<file path="config.mk">
export PLATFORM = asap7
export DESIGN_NAME = fetch_queue
export DESIGN_NICKNAME = d
export VERILOG_FILES = /design/src/rtl/fetch_queue.sv
export SDC_FILE = /design/constraint.sdc
export NUM_CORES = 1
export LEC_CHECK = 0
export BUFFER_PORTS_ARGS = -buffer_cell BUFx2_ASAP7_75t_R
export CORE_UTILIZATION = 34
export CORNER = WC
export CTS_CLUSTER_SIZE = 40
export DETAILED_ROUTE_END_ITERATION = 12
export PLACE_DENSITY = 0.58
export SLEW_MARGIN = 20
export SYNTH_ARGS = -nofsm -noshare
export SYNTH_HDL_FRONTEND = slang
export SYNTH_SLANG_ARGS = --single-unit
</file>
<file path="constraint.sdc">
# times in ps, capacitances in fF
create_clock -name clk -period 430 [get_ports clk]
set_clock_uncertainty 5 [all_clocks]
set_input_delay 86 -clock clk [delete_from_list [all_inputs] [get_ports clk]]
set_output_delay 86 -clock clk [all_outputs]
set_load 2 [all_outputs]
</file>
<file path="src/rtl/fetch_queue.sv">
// Instruction fetch queue between fetch and decode: circular buffer of {pc, instr} pairs with flush.
// Define FETCHQ_BYPASS_EN to pass a push straight to decode when the queue is empty.
module fetch_queue #(
  parameter int unsigned DEPTH   = 4,
  parameter int unsigned PC_W    = 64,
  parameter int unsigned INSTR_W = 32
) (
  input  logic                         clk,
  input  logic                         reset,
  input  logic                         flush_F,
  input  logic                         push_valid,
  output logic                         push_ready,
  input  logic [PC_W-1:0]              push_pc,
  input  logic [INSTR_W-1:0]           push_instr,
  output logic                         pop_valid,
  input  logic                         pop_ready,
  output logic [PC_W-1:0]              pop_pc,
  output logic [INSTR_W-1:0]           pop_instr,
  output logic [$clog2(DEPTH+1)-1:0]   count
);

  localparam int unsigned PTR_W = $clog2(DEPTH);
  localparam int unsigned CNT_W = $clog2(DEPTH + 1);

  typedef struct packed {
    logic [PC_W-1:0]    pc;
    logic [INSTR_W-1:0] instr;
  } entry_t;

  entry_t             mem [DEPTH];
  logic [PTR_W-1:0]   wr_ptr;
  logic [PTR_W-1:0]   rd_ptr;
  logic               empty;
  logic               full;
  logic               bypass_fire;
  logic               push_fire;
  logic               pop_fire;
  entry_t             head;

  assign empty = (count == '0);
  assign full  = (count == CNT_W'(DEPTH));

  // Handshake and head selection
  always_comb begin
    push_ready  = ~full & ~reset;
    pop_valid   = ~empty & ~flush_F & ~reset;
    head        = mem[rd_ptr];
    bypass_fire = 1'b0;
`ifdef FETCHQ_BYPASS_EN
    if (empty && !flush_F && !reset) begin
      pop_valid   = push_valid;
      head        = '{pc: push_pc, instr: push_instr};
      bypass_fire = push_valid & pop_ready;
    end
`endif
    push_fire = push_valid & push_ready & ~flush_F & ~bypass_fire;
    pop_fire  = pop_valid & pop_ready & ~empty;
    pop_pc    = head.pc;
    pop_instr = head.instr;
  end

  // Pointers and occupancy; flush empties the queue and drops any push in that cycle
  always_ff @(posedge clk) begin
    if (reset || flush_F) begin
      wr_ptr <= '0;
      rd_ptr <= '0;
      count  <= '0;
    end else begin
      if (push_fire) wr_ptr <= wr_ptr + PTR_W'(1);
      if (pop_fire)  rd_ptr <= rd_ptr + PTR_W'(1);
      case ({push_fire, pop_fire})
        2'b10:   count <= count + CNT_W'(1);
        2'b01:   count <= count - CNT_W'(1);
        default: count <= count;
      endcase
    end
  end

  // Storage is not reset; only entries between rd_ptr and wr_ptr are ever observed
  always_ff @(posedge clk) begin
    if (push_fire) mem[wr_ptr] <= '{pc: push_pc, instr: push_instr};
  end

endmodule

</file>
* Yosys cells after proc, flatten, opt, wreduce, memory -nomap -nowiden *
Memories as Yosys holds them, arrays and structs flattened. A register that Yosys moved wholly into a read port is not among the register bits.
Index checks and enable logic that the tools add are counted.

storage, ports and cells
  register bits = 7
  memories kept = 1
  memory bits (writable) = 384
  input port bits = 101
  output and inout bits = 101
  word-level logic and storage cells = 30

memory list
  name  depth  bits a word  rd ports  clocked after Yosys merged registers in  write ports  line  RTL
  mem   4      96           1         1                                        1            30    entry_t mem [DEPTH];

cells by class
  equality and inequality tests = 3
  bitwise logic cells = 11
  mux-type cells = 5
  reduce and logical (&&, ||, !) cells = 3
  add/subtract/negate cells = 4

operators with widths
  operator             count
  $and 1x1->1          7
  $pmux 3 s2           1
  $add 2x1->2 const B  2
  $mux 2               2
  $not 1->1            4
  $add 3x1->3 const B  1
  $eq 3x3->1 const B   1
  $logic_not 3->1      1
  $sub 3x1->3 const B  1
  $eq 2x1->1 const B   1
  $eq 2x2->1 const B   1
  $mux 1               2
  $reduce_bool 2->1    1
  $logic_or 1x1->1     1

* Depth between registers and ports, before layout *
Gate-level depths: netlist (run 1).

  depth after elaboration = 8
  mapped depth = 8
  depth with buffers taken out = 4

* Worst setup path after synthesis (run 1) *
OpenSTA, ideal clock, no wires.

  kind = register -> output
  start point = register with a tool-made name
  end point = output port pop_pc[10]
  cell stages (with the launch flop) = 6
  arrival = 328.0 ps
  path buffers = 2
  path slack = 11.0 ps
  required time = 339.0 ps
  path through = DFFHQNx1 -> INVx1 -> BUFx2 -> BUFx2 -> OA211x2 -> AO21x1

RTL lines
  what           line  RTL
  end, declared  17    output logic [PC_W-1:0] pop_pc,

==> summary.md, run 1 <==
| Metric | Value |
|---|---|
| Status | complete, but fails checks |
| Failing checks | negative setup slack |
| Least-Margin Pin Slew | roughly 200 ps |
| Core Area | approximately 800 sq um |
| Fin cells | about 2800 |
| Compound-Gate Fraction of Synth Area | 24.5% |
| Clk network pwr share | about a third |
| Clock Tree Root | BUFx8 |
| Total routed wirelength | 6540 um |
| Power Total | about 2200 uW |
| FF+latch area | 115 sq um |
| Share of the synthesized area in the top cell type | 41.8% |
| Synth top cells by count | DFFHQNx1 (393), INVx1 (392), AND3x1 (390) |
| Crit path kind | reg -> out |
| Worst-skew pair later-pin latency | 138 ps |
| Hold Path Class | in -> reg |
| Switch Pwr | 529 uW |
| Top FF cell, synth | DFFHQNx1 |
| Minimum clock period | 588 ps |
| Final worst-path cycle share | 137% |
| HPWL Detailed | 4220 um |
| Dominant cells by area after synthesis | DFFHQNx1 (42%), AND3x1 (12%), AO21x2 (10%), AO21x1 (9.6%), INVx1 (6.3%) |
| Crit path max fanout | 12 |
| Gr ovfl total | 0 |
| Lkg Pwr | about 4.5 uW |
| Post-Synthesis Cell Area | 274 sq um |
| Comb pwr share | 18.6% |
| WHS | approximately 9.4 ps |
| Synth Net Count | 2371 |
| Routed vias/inst | 7.17 |
| Initial Util | 34.5% |
| Sink Count | between 300 and 400 |
| Sw Share | between 20% and 30% |
| GRT Total Usage | under 10% |
| Sequential Power Share | 48.1% |
| Placed cells | 2656 |
| Share of layout cells above drive strength 1 | between 30 and 40% |
| Hold Vio Cnt, Final | 0 |
| DRC viols | 0 |
| Post-route ant nets | 0 |
| # diodes | 0 |
| Startpoint Class | flop |
| TritonRoute pass-1 iters | 4 |
| CP top delay family | flip-flops |
| I/O Pins | 202 |
| Vias | 20200 |
| Clock slew seen by the registers of the worst setup and hold paths | 24 ps |
| Die area | just over 900 sq um |
| Worst EP arrival | 497 ps |
| Post-synthesis xor/xnor area fraction | 0.117% |
| Slowest stage delay, CP | 130 ps |
| Avg Cell Area, Syn | ~0.12 sq um |
| Max-Cap Viols | 0 |
| Share of synthesized cell area in full adder, half adder and majority cells | 0% |
| Sequential share of the synthesized area | 41.8% |
| Die height | 30.4 um |
| Peak supply drop | 3120 uV |
| Yosys cell types | 27 |
| Fillers | 3942 |
| IO buf count | 201 |
| Area Growth Syn to Fin | 14.3% |
| Synthesis warning total | 1 |
| Num CTS Buffers | 24 |
| Slew Limit Headroom | between 30% and 40% |
| Post-synthesis sequential element count | 393 |
| Multi-input gate area | 121 sq um |
| Internal power | 1650 uW |
| Rows | about 100 |
| FMAX | 1.70 GHz |
| Vias in the first global route | ~19000 |
| Asr flop ratio synth | 0% |
| Cell taking the most area after synthesis | DFFHQNx1 |
| CTS tree | built |
| Max stage delay cell, worst path | DFFHQNx3 |
| Global placement routability congestion | 0.543 |
| Nets | 2639 |
| Critical Path RT | 339 ps |
| Cell Chain, Critical Path | BUFx12f > BUFx6f > OA211x2 > AO21x1 > BUFx2 |
| Setup TNS | -14485 ps |
| Syn Inst Count | 2270 |
| Starting DRT DRC Count | roughly 460 |
| Most numerous cell in the Yosys netlist | DFFHQNx1 |
| Max Slew Vio Count | 0 |
| Final Worst Setup Slack | -158 ps |
| CTS H-tree lvls | 1 |
| Die span in x | 30.4 um |
| RSZ-0062 raised after global routing | yes |
| Crit. End Element | output pin |
| Power Density | 6970 nW/um^2 |
| CTS Buffer Depth | 3 |
| Largest net degree at the start of global routing | 67 |
| Post-synthesis simple-gate area fraction | 19.4% |
| Largest family of logic cells by synthesized area | compound AO/OA/AOI/OAI gates |
| Final setup viols | 133 |
| First-pass GRT wire length | 9900 um |
| CP bufs+invs | 3 |
| Routed WL per cell | 2.32 um |
| Register-to-Register Setup Slack | -5 ps |
## flip-flops by register name, indices dropped and copies added, names as in the netlist, named ones only
name / count
rd_ptr: 2
wr_ptr: 2
count: 3
mem: 384
## cell families after synthesis
group,Yosys count
AOI/OAI and AO/OA,686
and+or+nand+nor,602
buffers and inverters,587
DFF,393
xor gates and xnor gates,2
## final cells by class
class | instances | area share (%)
Clock buffer | 41 | 3.43
Clock inverter | 3 | 0.181
Inverter | 393 | 5.56
Multi-Input combinational cell | 1290 | 38.5
Sequential cell | 393 | 36.6
Tap cell | 261 | 2.43
Timing Repair Buffer | 435 | 13.3
Timing Repair inverter | 1 | 0.0465
## metal layers
metal	track usage (%)	wire (um)
M5	1.76	194
M2	19.6	2690
M4	1.40	485
M6	0	0
M3	16.8	3170
M7	0	0
## power by group through the flow
stage	sequential (uW)	combinational (uW)	clock [uW]
after floorplan	1080	291	0
after global placement	1080	379	0
after detailed placement	1080	381	0
after CTS	1050	402	737
after global routing	1060	429	763
final	1050	407	728
## final timing paths
kind	start	to	cells past startpoint
max	flop	pop_pc[33]	5
min	push_pc[49]	mem[1][81]	3
min reg2reg	mem[3][13]	mem[3][13]	2
max reg2reg	count[1]	mem[2][56]	9
## placed cells by master, fill, tap and decap left out, drive strengths merged
cell / Yosys / final
AO21: 577 / 577
BUF: 194 / 476
INV: 393 / 396
DFFHQN: 393 / 393
AND3: 390 / 390
NAND2: 101 / 101
OA211: 100 / 100
NOR2: 98 / 98
OA21: 6 / 6
OR2: 3 / 3
AND2: 3 / 3
OR3: 3 / 3
NOR3: 2 / 2
OAI21: 2 / 2
AOI21: 1 / 1
XNOR2: 1 / 1
XOR2: 1 / 1
OR4: 1 / 1
AND4: 1 / 1
CKINVDC: 0 / 1
## repair_timing
| action | in CTS | in global routing |
|---|---|---|
| setup endpoints to repair | 101 | 195 |
| setup buffers | 2 | 16 |
| pin swaps | 6 | 12 |
| hold endpoints to repair | 291 | 13 |
| hold buffers | 86 | 7 |
| resized for setup | 79 | 76 |
| gates cloned | 2 | 4 |
## worst reg2reg max path, stage delays in order, from the launching register on
cell	delay (ps)
DFFHQNx1	83
BUFx3	34
NAND2x2	15
BUFx2	29
OA211x2	54
BUFx6f	36
NAND2x2	30
BUFx6f	43
BUFx6f	44
AO21x2	40
## stage by stage
| step | cell area [sq um] | setup slack, ps | util [%] |
|---|---|---|---|
| 2_1_floorplan | 274 | 11.0 | - |
| 6_report | 314 | -158 | 39.4 |
| 4_1_cts | 309 | -170 | 38.8 |
| 5_1_grt | 314 | -177 | 39.4 |
| 3_5_place_dp | 289 | -20.7 | 36.3 |
| 3_3_place_gp | 289 | -22.5 | 36.3 |
Power figures use the tool's default switching activity.
==> run 2: changes to the inputs <==
Settings changed: PLACE_DENSITY 0.58 to 0.59.
Clock period 430 ps to 501 ps, I/O delays scaled along.
==> summary.md, run 2 (synthesis results as in run 1) <==
| Metric | Value |
|---|---|
| I/O Pins | 202 (unchanged) |
| Worst EP arrival | 505 ps (+9 ps) |
| Failing checks | negative setup slack |
| Max-Cap Viols | 0 (unchanged) |
| Most frequent cells in the layout | INVx1 (391), DFFHQNx1 (390), AND3x1 (389) |
| Area Growth Syn to Fin | 8.87% |
| # diodes | 0 (unchanged) |
| Num CTS Buffers | 24 (unchanged) |
| Final Worst Setup Slack | -109 ps (+48.2 ps) |
| Crit. End Element | output pin |
| Register-to-Register Setup Slack | 42 ps (+47 ps) |
| Post-layout instance area | 299 sq um (-4.8%) |
| Routed vias/inst | 7.33 (+2.1%) |
| R2R Path Start | count[1] |
| Most common cell after layout, fill and taps aside | INVx1 |
| Fin cells | 2672 (-5.1%) |
| CTS H-tree lvls | 1 (unchanged) |
| Sink Count | 393 (unchanged) |
| DP Area | 284 sq um (-1.9%) |
| RSZ-0062 raised after global routing | yes |
| Hold Vio Cnt, Final | 0 (unchanged) |
| Wl on M2 | 2570 um (-4.3%) |
| Pre-CTS WS | 22.0 ps (+42.7 ps) |
| Die height | 30.4 um (unchanged) |
| Clock slew seen by the registers of the worst setup and hold paths | 24 ps (about the same) |
| Global placement routability congestion | 0.540 (-0.55%) |
| Post-route ant nets | 0 (unchanged) |
| Multi-input gate area | 121 sq um (about the same) |
| Max Slew Vio Count | 0 (unchanged) |
| Reg2Reg Capture Point | mem[2][42] |
| Internal power | 1390 uW (-16%) |
| IO buf count | 201 (unchanged) |
| Clk network pwr share | 33.0% (-0.3 points) |
| Gr ovfl total | 0 (unchanged) |
| Placed cells | 2619 (-1.4%) |
| Comb pwr share | 17.9% (-0.7 points) |
| Slew Limit Headroom | 28.6% (-9.2 points) |
| Vias | 19600 (-3.1%) |
| Fillers | 3908 (-0.86%) |
| Worst-skew pair later-pin latency | 138 ps (about the same) |
| Initial Util | 34.5% (unchanged) |
| CP top delay family | buffers and inverters |
| Rows | 104 (unchanged) |
| Final setup viols | 96 (-28%) |
| Least-Margin Pin Slew | 228 ps (+29.3 ps) |
| Power Density | 6160 nW/um^2 (-12%) |
| Final worst-path cycle share | 122% |
| Die span in x | 30.4 um (unchanged) |
| Minimum clock period | 610 ps |
| Core Area | 796 sq um (unchanged) |
| Worst hold endpoint | count[0] |
| Switch Pwr | 445 uW (-16%) |
| M3 routed WL | 3020 um (-4.5%) |
| Lkg Pwr | 4.12 uW (-8.2%) |
| HPWL Detailed | 3970 um (-6.0%) |
| Hold Path Class | in -> reg |
| Routed WL per cell | 2.39 um (+2.9%) |
| FMAX | 1.64 GHz |
| Hold path start | flush_F |
| Fin util | 37.5% (-1.9 points) |
| Share of layout cells above drive strength 1 | 30.5% (-4.1 points) |
| GRT Total Usage | 7.97% (-0.20 points) |
| FF+latch area | 115 sq um (unchanged) |
| Cell Chain, Critical Path | BUFx12f > BUFx12f > OA211x2 > AO21x1 > BUFx3 |
| Startpoint Class | flop |
| Crit path max fanout | 22 (+10) |
| Max reg flops | 384 (unchanged) |
| CTS tree | built |
| CTS Buffer Depth | 3 (unchanged) |
| Largest net degree at the start of global routing | 85 (+27%) |
| Critical Path RT | 396 ps (+57 ps) |
| Setup TNS | -9003 ps (+5481 ps) |
| Status | complete, but fails checks |
| Starting DRT DRC Count | 467 (+0.65%) |
| TritonRoute pass-1 iters | 4 (unchanged) |
| Critical path's most frequent cell | BUFx12f |
| Nets | 2495 (-5.5%) |
| Clock Tree Root | BUFx8 |
| Sequential Power Share | 49.1% (+1.0 points) |
| First-pass GRT wire length | 9650 um (-2.6%) |
| Length of routed M4 wiring | 517 um (+6.6%) |
| Sw Share | 24.2% (about the same) |
| Slowest stage delay, CP | 123 ps (-7 ps) |
| Die area | 924 sq um (unchanged) |
| Peak supply drop | 2480 uV (-21%) |
| R2R depth | 6 (-3) |
| DRC viols | 0 (unchanged) |
| Crit path kind | reg -> out |
| Vias in the first global route | 18300 (-2.6%) |
| CP bufs+invs | 3 (unchanged) |
| Hold Crit Depth | 3 (unchanged) |
| Most flop-heavy register | mem |
| Max stage delay cell, worst path | DFFHQNx3 |
| Total routed wirelength | 6380 um (-2.4%) |
| Top Registers | mem: 384 flops, count: 3 flops |
[run 2: worst max-delay path by stage]
stage               from       endpoint  slack, ps  cells past startpoint
CTS                 flop     pop_pc[61]       -113                      5
global placement    flop  pop_instr[14]         26                      6
detailed placement  flop  pop_instr[14]         22                      6
finish              flop     pop_pc[11]       -109                      5
floorplan           flop     pop_pc[10]         68                      5
global route        flop      pop_pc[2]       -129                      5
[run 2: through the flow]
stage	total power, uW	hold slack [ps]
after CTS	1850	0.501
after detailed placement	1250	91.5
after floorplan	1170	89.6
after global routing	1890	0.459
final	1840	10.0
after global placement	1250	91.3
[run 2: worst min-delay path: cells and delay by family]
family          cells  cell delay (ps)
simple gates        1               34
buf+inv             1               26
compound gates      1               13
[run 2: cell type report]
class / count / area share (%)
inverters: 393 / 5.81
multi-input cells: 1290 / 40.4
flip-flops and latches: 393 / 38.4
clock inverters: 4 / 0.190
well taps: 261 / 2.55
repair buffers: 292 / 9.15
clock buffers: 39 / 3.47
[run 2: power by group through the flow]
stage          Sequential (uW)  Clock [uW]  Combinational, uW
2_1_floorplan              923           0                250
3_3_place_gp               927           0                322
3_5_place_dp               928           0                324
4_1_cts                    904         617                329
5_1_grt                    907         638                347
6_report                   903         608                329
[run 2: what timing repair did]
item	CTS	global route
setup endpoints to repair	97	97
hold buffers	1	0
pin swaps	0	1
hold endpoints to repair	1	0
resized for setup	62	28
cloned	0	1
setup buffers	3	3
[run 2: metal layers]
metal | part of all wire [%] | track usage (%)
M2 | 40 | 18.7
M3 | 47 | 16.2
M4 | 8.1 | 1.62
M5 | 4.1 | 2.23
M6 | 0 | 0.00672
M7 | 0 | 0.0120
